<file path="src/rtl/mono_line_buffer_ctrl.sv">
// Ping-pong line buffer controller for monochrome scanout.
// One bank fills by 32-bit words while the other streams out 1 pixel/clk.
module mono_line_buffer_ctrl #(
  parameter int WORDS_PER_LINE = 20
) (
  input  logic        clock,
  input  logic        reset,
  input  logic [31:0] word_data,
  input  logic        word_valid,
  output logic        word_ready,
  input  logic        line_start,
  output logic        pixel,
  output logic        pixel_valid,
  output logic        busy,
  output logic        fill_full,
  output logic        underrun,
  output logic [13:0] ram_addra,
  output logic        ram_ena,
  output logic        ram_wea,
  input  logic        ram_doa,
  output logic [8:0]  ram_addrb,
  output logic [31:0] ram_dib,
  output logic        ram_enb,
  output logic        ram_web
);

  localparam int PIXELS = WORDS_PER_LINE * 32;
  localparam logic [7:0] LAST_WORD =
    8'(WORDS_PER_LINE - 1);
  localparam logic [12:0] LAST_BIT =
    13'(PIXELS - 1);

  typedef enum logic [1:0] {
    IDLE,
    SCAN,
    DRAIN
  } state_t;

  state_t      state;
  state_t      state_nx;
  logic        fill_bank;
  logic        disp_bank;
  logic [7:0]  fill_cnt;
  logic [12:0] bit_cnt;
  logic [12:0] bit_cnt_nx;
  logic        full_q;
  logic        under_q;
  logic        pv_q;
  logic        scan_en;
  logic        accept;
  logic        start;
  logic        swap;

  // The display bank is always the one not being filled.
  assign disp_bank = ~fill_bank;

  assign accept = word_valid & ~full_q;
  assign start  = line_start & (state == IDLE);
  assign swap   = start & full_q;

  assign word_ready = ~full_q;
  assign fill_full  = full_q;
  assign underrun   = under_q;

  assign ram_addrb = {fill_bank, fill_cnt};
  assign ram_dib   = word_data;
  assign ram_enb   = accept;
  assign ram_web   = accept;

  assign ram_addra = {disp_bank, bit_cnt};
  assign ram_ena   = scan_en;
  assign ram_wea   = 1'b0;

  assign pixel       = ram_doa;
  assign pixel_valid = pv_q;
  assign busy        = (state != IDLE);

  // Fill side: word counter, full flag and bank swap.
  always_ff @(posedge clock or posedge reset) begin
    if (reset) begin
      fill_bank <= 1'b0;
      fill_cnt  <= '0;
      full_q    <= 1'b0;
    end else if (swap) begin
      fill_bank <= ~fill_bank;
      fill_cnt  <= '0;
      full_q    <= 1'b0;
    end else if (accept) begin
      fill_cnt <= fill_cnt + 8'd1;
      if (fill_cnt == LAST_WORD) begin
        full_q <= 1'b1;
      end
    end
  end

  // Sticky underrun when a line starts on an incomplete fill bank.
  always_ff @(posedge clock or posedge reset) begin
    if (reset) begin
      under_q <= 1'b0;
    end else if (start && !full_q) begin
      under_q <= 1'b1;
    end
  end

  // Scan state, bit counter and read-latency-matched valid.
  always_ff @(posedge clock or posedge reset) begin
    if (reset) begin
      state   <= IDLE;
      bit_cnt <= '0;
      pv_q    <= 1'b0;
    end else begin
      state   <= state_nx;
      bit_cnt <= bit_cnt_nx;
      pv_q    <= scan_en;
    end
  end

  // Scan next-state and port A enable.
  always_comb begin
    state_nx   = state;
    bit_cnt_nx = bit_cnt;
    scan_en    = 1'b0;
    unique case (state)
      IDLE: begin
        if (start) begin
          state_nx   = SCAN;
          bit_cnt_nx = '0;
        end
      end
      SCAN: begin
        scan_en    = 1'b1;
        bit_cnt_nx = bit_cnt + 13'd1;
        if (bit_cnt == LAST_BIT) begin
          state_nx   = DRAIN;
          bit_cnt_nx = '0;
        end
      end
      DRAIN: begin
        state_nx = IDLE;
      end
      default: begin
        state_nx = IDLE;
      end
    endcase
  end

endmodule

</file>
<file path="config.mk">
export PLATFORM = asap7
export DESIGN_NAME = mono_line_buffer_ctrl
export DESIGN_NICKNAME = d
export VERILOG_FILES = /design/src/rtl/mono_line_buffer_ctrl.sv
export SDC_FILE = /design/constraint.sdc
export NUM_CORES = 1
export LEC_CHECK = 0
export BUFFER_PORTS_ARGS = -buffer_cell BUFx2_ASAP7_75t_R
export CAP_MARGIN = 20
export CELL_PAD_IN_SITES_DETAIL_PLACEMENT = 1
export CELL_PAD_IN_SITES_GLOBAL_PLACEMENT = 1
export CORE_UTILIZATION = 36
export CORNER = BC
export CTS_CLUSTER_DIAMETER = 5
export CTS_CLUSTER_SIZE = 30
export DETAILED_ROUTE_END_ITERATION = 7
export PLACE_DENSITY_LB_ADDON = 0.1
export SLEW_MARGIN = 20
export SYNTH_ARGS = -nofsm -noshare
export SYNTH_HDL_FRONTEND = slang
export SYNTH_SLANG_ARGS = --single-unit
</file>
<file path="constraint.sdc">
# times in ps, capacitances in fF
create_clock -name clock -period 490 [get_ports clock]
set_input_delay 49 -clock clock [delete_from_list [all_inputs] [get_ports clock]]
set_output_delay 49 -clock clock [all_outputs]
set_load 0.5 [all_outputs]
</file>
== After elaboration in Yosys (flattened, before gate mapping) ==
Index checks and enable logic that the tools add are counted.

* Bits in registers: 27
* Bits in latches: 0
* Memory bits (writable): 0
* ROM bits: 0
* Input port bits: 37
* Word-level logic and storage cells: 41
* Memories kept: 0

* Add/sub/neg operators: 2
* Multipliers: 0
* Divide/modulo/power cells: 0
* $lt $le $gt $ge: 0
* Equality and inequality tests: 5
* Shifts and indexed selects: 0
* Muxes and demuxes: 12
* Bitwise operators: 5
* Reduce and logical (&&, ||, !) cells: 10

{| class="wikitable"
|+ Operators with widths
! operator !! number
|-
| $mux 13 || 2
|-
| $pmux 13 s2 || 1
|-
| $mux 8 || 2
|-
| $add 13x1->13 const B || 1
|-
| $eq 13x10->1 const B || 1
|-
| $add 8x1->8 const B || 1
|-
| $eq 8x5->1 const B || 1
|-
| $reduce_bool 2->1 || 4
|-
| $reduce_and 2->1 || 3
|-
| $mux 1 || 4
|-
| $mux 2 || 2
|-
| $ne 2x2->1 const B || 2
|-
| $pmux 2 s2 || 1
|-
| $and 1x1->1 || 3
|-
| $eq 2x1->1 const B || 1
|-
| $logic_not 2->1 || 1
|-
| $not 1->1 || 2
|-
| $logic_and 1x1->1 || 1
|-
| $logic_not 1->1 || 1
|}

== Logic depth before layout (Yosys ltp) ==
Gate-level depths: netlist of run 1.

* Word-level depth: 5
* Depth in mapped cells: 5
* Depth with buffers taken out: 5

== Worst setup path before layout of run 1 ==
OpenSTA, ideal clock, no wires.

* Path type: reg-to-reg
* Start: register bit_cnt[5]
* End: register bit_cnt[12]
* Setup time: 5.2 ps
* Arrival time: 171.3 ps
* Path slack: 313.5 ps
* Cell stages (with the launch flop): 5
* Period minus slack after synthesis: 176.5 ps
* Cell sequence: DFFASRHQNx1 -> OR4x2 -> OR5x1 -> OR4x1 -> AO21x2

* Cells in the longest elaborated chain, start to end: 3
* Elaborated cells between the ends (all ways): 4
* Classes of those cells: add/sub (1); eq/ne (1); mux (2)

{| class="wikitable"
|+ RTL lines
! item !! line !! source
|-
| from (decl) || 44 || <nowiki>logic [12:0] bit_cnt;</nowiki>
|-
| from (signal assigned) || 113 || <nowiki>bit_cnt <= bit_cnt_nx;</nowiki>
|-
| $add 13x1->13 or $eq 13x10->1 (tied branches) || 132, 133 ||
|-
| $mux 13 (*) || 133 || <nowiki>if (bit_cnt == LAST_BIT) begin</nowiki>
|-
| $pmux 13 s2 (*) || 123 || <nowiki>unique case (state)</nowiki>
|}

Mark *: on every way between the ends. The rest lies on a longest branch, timed or not.
A chain may end at the register's enable or synchronous reset.

== Worst setup path in the final report of run 1 ==
* Start: register state[0]
* End: output port ram_ena

* Cells in the longest elaborated chain, start to end: 2

{| class="wikitable"
|+ RTL lines
! item !! line !! source
|-
| from (decl) || 39 || <nowiki>state_t state;</nowiki>
|-
| from (signal assigned) || 112 || <nowiki>state <= state_nx;</nowiki>
|-
| $eq 2x1->1 || 123 ||
|-
| $mux 1 || 123 ||
|-
| to (decl) || 18 || <nowiki>output logic ram_ena,</nowiki>
|}

No other way between the ends.

==> metrics.csv, run 1 <==
stage,metric,value,unit
outcome,status,finished clean,
placed_design,buffers added on ports,34,
pwr,Leak,0.0129,uW
clock_tree,hold_buf cts,0,
pwr,power per cell area,10600,nW/um^2
timing,Fin. Hold Viols,0,
floorplanning,# IOs,102,
final_layout,Nets,253,
grt,global-route wire length before repair,866,um
worst_setup_path,startpoint types,flop,
placed_design,post-DP HPWL,459,um
route,drt drc,0,
floorplanning,height of the chip,10.0,um
job,max_cap viols,0,
pwr,maximum vdd drop,2.13,mV
floorplanning,Die Wd,10.0,um
timing,highest clock rate,4380,MHz
timing,Rel. slew slack,47.6,%
synthesis,Post-synth ARST share,100,%
timing,min Tclk post-route,228,ps
grt,largest net degree at the start of global routing,28,
timing,clk_skew,4.09,ps
synthesis,Yosys top cell area share,43.9,%
final_layout,ant diodes,0,
route,average wire per standard cell,2.09,um
synthesis,Yosys reg bits,27,
floorplanning,die area,101,um^2
synthesis,main combinational cell family by area after synthesis,simple AND/OR/NAND/NOR gates,
synthesis,Synth cell types,28,
clock_tree,Root Driver,BUFx2,
timing,final setup fails,0,
synthesis,xor/xnor share of the synthesized area,2.75,%
route,number of routed nets with antenna violations,0,
synthesis,yosys warns,1,
clock_tree,CTS resizes,0,
final_layout,layout cell share with drive strength beyond 1,29.8,%
clock_tree,CTS Buf Count,3,
clock_tree,"Setup Fix Bufs, Post-CTS",0,
final_layout,Util after Layout,41.9,%
synthesis,simple-gate portion of the synthesized area,21.2,%
worst_setup_path,Crit Path Category,reg2out,
worst_setup_path,crit end category,output pin,
clock_tree,Skew-Pair Late Insertion Delay,38,ps
synthesis,register area share after synthesis,43.9,%
clock_tree,CTS tree,built,
timing,Final Cycle Share,46.6,%
route,iteration count of the initial detailed-routing pass,3,
synthesis,cell taking the most area after synthesis,DFFASRHQNx1,
timing,RSZ-0062 raised after global routing,no,
placed_design,GP Congestion,0.569,
grt,number of global-route vias before repair,1530,
floorplanning,initial core utilization,37.2,%
final_layout,area added between synthesis and finish,12.5,%
final_layout,"commonest non-fill, non-tap cell in the layout",BUFx2,
grt,All-Layer GR Usage,6.70,%
clock_tree,clk buf depth,2,
worst_setup_path,CP Max Fanout,8,
synthesis,Avg Inst Size Synth,0.124,um^2
worst_setup_path,WP data required,441,ps
timing,Slew @ Worst Pin,168,ps
grt,global route overflow,0,
worst_hold_path,hold crit path type,in2reg,
synthesis,Synth area leaders,"DFFASRHQNx1, BUFx2, INVx1",
clock_tree,H-Tree Depth,1,
worst_setup_path,CP Data Arrival Time,179,ps
pwr,Pwr Total,278,uW
synthesis,Syn Inst Count,188,
route,vias,1711,
timing,Pins Over Slew Limit,0,
synthesis,ys flop type,DFFASRHQNx1,
route,drt initial violations,28,
clock_tree,clock-pin slew on the worst setup and hold paths,33,ps
synthesis,Compound-Gate Fraction of Synth Area,13.5,%
route,DRT Wirelength,571,um
route,Vias/cell,6.27,
synthesis,adder-cell share of the synthesized area,0,%
synthesis,Synth Cell Area,23.3,um^2
floorplanning,CORE AREA,62.6,um^2
final_layout,"commonest non-fill, non-tap cells in the layout","BUFx2, INVx1, DFFASRHQNx1, TIEHIx1, AO21x1",
timing,Setup TNS Final,0,ps
clock_tree,CTS sink cnt,27,
floorplanning,Rows,29,
worst paths after layout:
check	from	endpoint	slack [ps]	cells after the start
max reg2reg	bit_cnt[3]	bit_cnt[12]	303	4
min in group asynchronous	reset	bit_cnt[6]	47	2
max in group asynchronous	reset	bit_cnt[11]	413	2
min reg2reg	underrun	underrun	48	2
min	line_start	underrun	43	3
max	state[0]	ram_ena	262	4
critical path, cell delays in order (launching register included):
cell,delay [ps]
DFFASRHQNx1,58
INVx1,19
NAND2x1,26
INVx2,19
BUFx2,18
logic make-up (layout without fill, tap and decap cells):
| family | count (synthesis) | after routing |
|---|---|---|
| xor gates and xnor gates | 4 | 4 |
| buffers and inverters | 72 | 73 |
| and+or+nand+nor | 52 | 52 |
| AOI/OAI and AO/OA | 31 | 31 |
| other | 2 | 28 |
| DFF | 27 | 27 |
Yosys cell counts, types with 3 or more instances:
cell type     n
OR2x2         4
AND3x1       13
DFFASRHQNx1  27
OR4x1         3
BUFx2        37
OR5x1         4
NAND2x1       5
NOR2x1        5
XNOR2x2       4
OAI21x1       4
AND2x2        4
OA211x2       3
AND5x1        3
AND4x1        5
AO21x1       14
OR3x1         3
INVx1        34
OA21x2        6
sequential cells by signal, indices dropped and copies added, names as in the netlist:
name and cells:
underrun 1, fill_cnt 8, fill_full 1, pixel_valid 1, state 2, bit_cnt 13
fill_bank 1
per-stage QoR:
stage / hold WS [ps] / worst slack, ps / cells / cell area (um^2)
after floorplan: 44.9 / 313 / 214 / 24.4
after global placement: 46.0 / 309 / 269 / 25.9
after detailed placement: 47.3 / 306 / 269 / 25.9
after CTS: 43.1 / 261 / 273 / 26.2
after global routing: 42.7 / 253 / 273 / 26.2
final: 43.5 / 262 / 273 / 26.2
per-layer routing:
metal	routed length [um]	global-route usage [%]	up-vias
M2	198	14.6	910
M5	70	4.64	0
M6	0	0	0
M7	0	0	-
M3	216	10.2	110
M1	-	-	608
M4	87	4.24	83
final cells by class:
class | instances | area (um^2)
flip-flops and latches | 27 | 10.2
clock buffers | 4 | 0.292
repair buffers | 34 | 2.48
fillers | 432 | 36.4
tie cells | 28 | 1.22
inverters | 35 | 1.55
multi-input cells | 87 | 8.73
well taps | 58 | 1.69
power breakdown:
part | total [uW] | leakage, uW | internal, uW | switching, uW
logic | 118 | 0.00969 | 67.0 | 50.5
clock network | 35.6 | 0.000174 | 11.0 | 24.6
registers | 125 | 0.00300 | 98.2 | 26.6
total | 278 | 0.0129 | 176 | 102
Power figures use the tool's default switching activity.
==> run 2, diff against run 1 <==
ABC_AREA = 1   (was not set)
CORE_UTILIZATION = 32   (was 36)
clock period = 200 ps   (was 490 ps; I/O delays follow)
==> run 2 against run 1 <==
Critical endpoint unchanged; combinational power grew to 3.1 times the previous value; critical path depth unchanged; total power increased to 2.8 times the previous value; highest routed layer is now M6; core utilization fell by 5.1 points; clock skew fell by 0.11 ps; sequential cell count is the same; design area rose by 13%.
==> metrics.csv, run 2 <==
stage,metric,value,unit,change
outcome,status,finished clean,,
synthesis,Synth area leaders,"DFFASRHQNx1, BUFx2, NAND2x1",,
synthesis,Post-synth top cells,"BUFx2, INVx1, DFFASRHQNx1",,
worst_setup_path,startpoint types,flop,,
pwr,maximum vdd drop,4.58,mV,+120%
final_layout,max FFs per register,13,,unchanged
timing,Final Cycle Share,96.0,%,
final_layout,"commonest non-fill, non-tap cells in the layout","BUFx2, INVx1, DFFASRHQNx1, TIEHIx1",,
clock_tree,CTS tree,built,,
route,number of routed nets with antenna violations,0,,unchanged
timing,highest clock rate,5210,MHz,
clock_tree,CTS sink cnt,27,,unchanged
timing,Pins Over Slew Limit,0,,unchanged
timing,final setup fails,0,,unchanged
grt,global route overflow,0,,unchanged
floorplanning,height of the chip,11.1,um,+11%
synthesis,Yosys top cell area share,38.6,%,-5.4 points
worst_setup_path,WP data required,180,ps,-261 ps
timing,Rel. slew slack,78.9,%,+31 points
route,iteration count of the initial detailed-routing pass,3,,unchanged
pwr,power per cell area,26500,nW/um^2,+150%
clock_tree,Root Driver,BUFx2,,
clock_tree,CTS resizes,0,,unchanged
floorplanning,initial core utilization,32.8,%,-4.4 points
timing,Setup TNS Final,0,ps,unchanged
floorplanning,die area,123,um^2,+22%
synthesis,cell taking the most area after synthesis,DFFASRHQNx1,,
placed_design,post-DP HPWL,395,um,-14%
synthesis,ys flop type,DFFASRHQNx1,,
final_layout,top flop regs,"bit_cnt (13), fill_cnt (8), state (2)",,
route,vias,1709,,-0.12%
synthesis,Synth cell types,29,,+3.6%
synthesis,register area share after synthesis,38.6,%,-5.4 points
placed_design,buffers added on ports,34,,unchanged
timing,final worst slack,8.06,ps,-254 ps
job,max_cap viols,0,,unchanged
clock_tree,CTS Buf Count,3,,unchanged
route,drt drc,0,,unchanged
worst_setup_path,R2R cell count,6,,+2
grt,All-Layer GR Usage,5.18,%,-1.5 points
route,Vias/cell,5.55,,-11%
clock_tree,Skew-Pair Late Insertion Delay,38,ps,about the same
synthesis,Syn Inst Count,214,,+14%
worst_setup_path,CP Data Arrival Time,172,ps,-7 ps
worst_hold_path,hold crit path type,in2async,,
timing,Fin. Hold Viols,0,,unchanged
pwr,Leak,0.0141,uW,+9.9%
synthesis,Avg Inst Size Synth,0.124,um^2,+0.11%
placed_design,GP Congestion,0.538,,-5.5%
final_layout,"commonest non-fill, non-tap cell in the layout",BUFx2,,
worst_setup_path,CP Max Fanout,10,,+2
placed_design,pre-CTS setup slack,34.3,ps,-272 ps
floorplanning,CORE AREA,80.8,um^2,+29%
grt,global-route wire length before repair,820,um,-5.3%
timing,RSZ-0062 raised after global routing,no,,
final_layout,ant diodes,0,,unchanged
route,average wire per standard cell,1.61,um,-23%
final_layout,final cell count without fillers,308,,+13%
floorplanning,Rows,33,,+14%
worst_setup_path,crit end category,output pin,,
synthesis,yosys warns,1,,unchanged
clock_tree,clk buf depth,2,,unchanged
clock_tree,H-Tree Depth,1,,unchanged
grt,largest net degree at the start of global routing,21,,-25%
floorplanning,Die Wd,11.1,um,+11%
synthesis,Synth Cell Area,26.6,um^2,+14%
timing,min Tclk post-route,192,ps,
final_layout,area added between synthesis and finish,11.9,%,
synthesis,Post-synth ARST share,100,%,unchanged
timing,clk_skew,3.98,ps,-0.111 ps
clock_tree,clock-pin slew on the worst setup and hold paths,35,ps,about the same
grt,number of global-route vias before repair,1669,,+9.1%
worst_setup_path,Crit Path Category,reg2out,,
placed_design,Placed Cells incl. Taps,302,,+12%
floorplanning,# IOs,102,,unchanged
timing,Slew @ Worst Pin,67.6,ps,-99.9 ps
final_layout,Nets,280,,+11%
final_layout,Top reg by flops,bit_cnt,,
route,drt initial violations,22,,-21%
final_layout,layout cell share with drive strength beyond 1,31.4,%,+1.6 points
worst_setup_path,largest stage delay on the critical path,54,ps,-5 ps
worst_setup_path,worst-path cell chain,INVx1 -> NOR2x1 -> BUFx3 -> BUFx2,,
worst_setup_path,CP max stage cell,DFFASRHQNx1,,
synthesis,Yosys reg bits,27,,unchanged
route,DRT Wirelength,496,um,-13%
synthesis,most frequent cell after synthesis,BUFx2,,
## run 2: cell count changes in the layout (fill, tap and decap cells not counted), moves of 5 or more
| cell | previous run | this run |
|---|---|---|
| AND3x1 | 13 | 6 |
| INVx2 | 1 | 6 |
| INVx1 | 34 | 29 |
| NAND2x1 | 5 | 19 |
| AOI21x1 | 1 | 6 |
| AND4x1 | 5 | 0 |
| NOR2x1 | 5 | 19 |
| NAND2x2 | 0 | 6 |
## run 2: worst paths after layout
kind                          endpoint  slack [ps]   startpoint
setup / recovery               ram_ena           8     state[1]
hold / removal             fill_cnt[6]          10        reset
setup reg to reg            bit_cnt[9]          30   bit_cnt[0]
hold reg to reg            fill_cnt[6]          43  fill_cnt[6]
max in group asynchronous   bit_cnt[5]         135        reset
min in group clock           fill_full          11   word_valid
## run 2: per-layer routing
layer,vias up,global-route usage [%],wire length [um]
M1,650,-,-
M2,915,12.8,230
M3,61,8.89,205
M4,75,1.97,36
M5,8,1.74,22
M6,0,0.261,1
M7,-,0,0
## run 2: power by group
| group | switching (uW) | total, uW | internal, uW |
|---|---|---|---|
| Clock | 62.5 | 89.5 | 27.0 |
| Sequential | 78.6 | 337 | 259 |
| Combinational | 180 | 362 | 182 |
| Total | 321 | 789 | 467 |
## run 2: layout make-up
class / instances / area, um^2
Fill cell: 527 / 51.1
Inverter: 35 / 1.62
Clock buffer: 4 / 0.292
Timing Repair Buffer: 38 / 2.80
Tie cell: 28 / 1.22
Sequential cell: 27 / 10.2
Multi-Input combinational cell: 110 / 11.6
Tap cell: 66 / 1.92
## run 2: repair_timing
action,CTS,global route
hold endpoints to repair,7,0
setup buffers,0,0
hold buffers,2,0
## run 2: cells by family (layout without fill, tap and decap cells)
family	count (synthesis)	after routing	synth area share, %
buf+inv	75	77	17.4
simple gates	74	74	28.8
compound gates	33	33	13.1
flops	27	27	38.6
xor+xnor	3	3	1.87
other cells	2	28	0.329
## run 2: critical path, delay by kind of cell, from the launching register on
family        cells  cell delay, ps
flops             1              54
buf+inv           3              58
simple gates      1              19
## run 2: metrics by stage
step / hold slack [ps] / instance area [um^2] / util, % / total power, uW
detailed placement: 32.0 / 29.3 / 36.2 / 712
global placement: 31.7 / 29.3 / 36.2 / 713
global route: 9.54 / 29.7 / 36.8 / 830
floorplan: 37.8 / 27.7 / - / 618
finish: 10.1 / 29.7 / 36.8 / 789
CTS: 8.89 / 29.7 / 36.8 / 802
==> run 3, diff against run 2 <==
ABC_CLOCK_PERIOD_IN_PS = 200   (was not set)
CTS_BUF_LIST = BUFx4_ASAP7_75t_R   (was not set)
==> run 3 against run 2 <==
Sequential power about the same; die area unchanged; routed wire length stayed put; worst hold slack lost 1.3 ps; final cell count is the same; worst setup slack worse by 0.23 ps; highest routed layer unchanged; via count barely moved; total power increased by 2.8%; sequential share of layout area is 0.13 points lower; core utilization grew 0.14 points; clock skew down 1.6 ps.
==> metrics.csv, run 3 (synthesis gave the netlist of run 2 again) <==
stage,metric,value,unit,change
outcome,status,finished clean,,
timing,highest clock rate,5200,MHz,-0.12%
worst_setup_path,R2R cell count,5,,-1
clock_tree,Skew-Pair Late Insertion Delay,41,ps,+3 ps
worst_setup_path,crit path capture,ram_ena,,
timing,RSZ-0062 raised after global routing,no,,
floorplanning,die area,123,um^2,unchanged
final_layout,layout cell share with drive strength beyond 1,31.4,%,unchanged
final_layout,ant diodes,0,,unchanged
worst_setup_path,crit path launch,state[1],,
placed_design,buffers added on ports,34,,unchanged
final_layout,top flop regs,"bit_cnt (13), fill_cnt (8), state (2)",,
timing,Rel. slew slack,78.9,%,unchanged
timing,Pins Over Slew Limit,0,,unchanged
timing,clk_skew,2.43,ps,-1.55 ps
clock_tree,Root Driver,BUFx4,,
worst_setup_path,CP Data Arrival Time,172,ps,about the same
worst_setup_path,CP bufs+invs,3,,unchanged
placed_design,pre-CTS setup slack,34.3,ps,unchanged
route,drt initial violations,22,,unchanged
timing,Setup TNS Final,0,ps,unchanged
route,drt drc,0,,unchanged
worst_setup_path,CP max stage cell,DFFASRHQNx1,,
worst_setup_path,WP data required,180,ps,about the same
clock_tree,CTS tree,built,,
final_layout,max FFs per register,13,,unchanged
grt,largest net degree at the start of global routing,21,,unchanged
final_layout,area added between synthesis and finish,12.4,%,
worst_setup_path,Crit Path Category,reg2out,,
final_layout,Top reg by flops,bit_cnt,,
placed_design,Post-DP Area,29.3,um^2,unchanged
final_layout,Nets,280,,unchanged
grt,global route overflow,0,,unchanged
timing,Slew @ Worst Pin,67.6,ps,+0.0000305 ps
route,vias,1708,,-0.059%
clock_tree,"Setup Fix Bufs, Post-CTS",0,,unchanged
route,DRT Wirelength,496,um,unchanged
route,number of routed nets with antenna violations,0,,unchanged
timing,min Tclk post-route,192,ps,+0.229 ps
route,average wire per standard cell,1.61,um,unchanged
timing,final hold slack,8.87,ps,-1.27 ps
route,Vias/cell,5.55,,about the same
worst_setup_path,CP Max Fanout,10,,unchanged
floorplanning,height of the chip,11.1,um,unchanged
timing,final setup fails,0,,unchanged
clock_tree,clk buf depth,2,,unchanged
floorplanning,Die Wd,11.1,um,unchanged
clock_tree,clock-pin slew on the worst setup and hold paths,22,ps,-13 ps
clock_tree,CTS sink cnt,27,,unchanged
grt,All-Layer GR Usage,5.18,%,-0.0058 points
floorplanning,# IOs,102,,unchanged
worst_setup_path,"CP delay by family, top",buffers and inverters,,
worst_setup_path,worst-path cell chain,INVx1 -> NOR2x1 -> BUFx3 -> BUFx2,,
job,max_cap viols,0,,unchanged
worst_setup_path,largest stage delay on the critical path,51,ps,-3 ps
worst_hold_path,hold crit path type,in2reg,,
final_layout,"commonest non-fill, non-tap cells in the layout","BUFx2, INVx1, DFFASRHQNx1, TIEHIx1",,
pwr,Pwr Total,811,uW,+2.8%
timing,final worst slack,7.83,ps,-0.229 ps
worst_setup_path,reg-to-reg endpoint,bit_cnt[7],,
floorplanning,initial core utilization,32.8,%,unchanged
pwr,maximum vdd drop,4.94,mV,+7.8%
floorplanning,Rows,33,,unchanged
final_layout,"commonest non-fill, non-tap cell in the layout",BUFx2,,
pwr,power per cell area,27200,nW/um^2,+2.4%
worst_setup_path,r2r startpoint,bit_cnt[0],,
worst_setup_path,R2R Setup Slk,33,ps,+3 ps
clock_tree,CTS Buf Count,3,,unchanged
timing,Final Cycle Share,96.1,%,+0.11 points
worst_setup_path,critical path depth,4,,unchanged
placed_design,post-DP HPWL,395,um,unchanged
worst_setup_path,crit end category,output pin,,
floorplanning,CORE AREA,80.8,um^2,unchanged
worst_setup_path,startpoint types,flop,,
grt,global-route wire length before repair,819,um,-0.12%
clock_tree,H-Tree Depth,1,,unchanged
grt,number of global-route vias before repair,1672,,+0.18%
route,iteration count of the initial detailed-routing pass,3,,unchanged
final_layout,fin area,29.8,um^2,+0.39%
placed_design,GP Congestion,0.538,,unchanged
timing,Fin. Hold Viols,0,,unchanged
pwr,Leak,0.0143,uW,+0.92%
## run 3: changes by cell type in the layout (fill, tap and decap cells not counted)
cell   before  now
BUFx4       0    4
BUFx2      40   36
## run 3: through the flow
| stage | utilization, % | instances |
|---|---|---|
| global placement | 36.2 | 302 |
| floorplan | - | 240 |
| detailed placement | 36.2 | 302 |
| global route | 36.9 | 308 |
| finish | 36.9 | 308 |
| CTS | 36.9 | 308 |
## run 3: worst min path at each step
| stage | depth (start not counted) | endpoint | slack (ps) | from |
|---|---|---|---|---|
| after floorplan | 3 | fill_full | 38 | word_valid |
| after global placement | 2 | fill_cnt[5] | 32 | reset |
| after detailed placement | 2 | fill_cnt[6] | 32 | reset |
| after CTS | 4 | fill_full | 8 | word_valid |
| after global routing | 4 | fill_full | 9 | word_valid |
| final | 4 | fill_full | 9 | word_valid |
## run 3: layer usage
layer	vias up	routed length [um]	share of wire, %	GRT usage, %
M6	0	1	0.20	0.261
M7	-	0	0	0
M4	76	36	7.3	1.97
M3	62	203	41	8.94
M1	650	-	-	-
M5	8	23	4.6	1.74
M2	912	231	47	12.7
## run 3: layout make-up
class,instances,area [um^2]
fill,523,51.0
multi-input combinational,110,11.6
sequential,27,10.2
timing repair buffer,38,2.80
tap,66,1.92
inverter,35,1.62
tie,28,1.22
clock buffer,4,0.408
## run 3: what timing repair did
item	CTS	global route
hold buffers	2	0
resized for setup	0	0
endpoints found under the hold margin	7	0
## run 3: power by group
group	total [uW]	leakage [uW]	switching (uW)	internal [uW]
registers	337	0.00300	78.6	259
clock network	111	0.000304	63.2	48.2
logic	362	0.0110	180	182
## run 3: tightest hold or removal path: cells and delay by family
kind                   cells  cell delay, ps
AO/OA/AOI/OAI              1               6
buffers and inverters      1              11
AND/OR/NAND/NOR            2              25
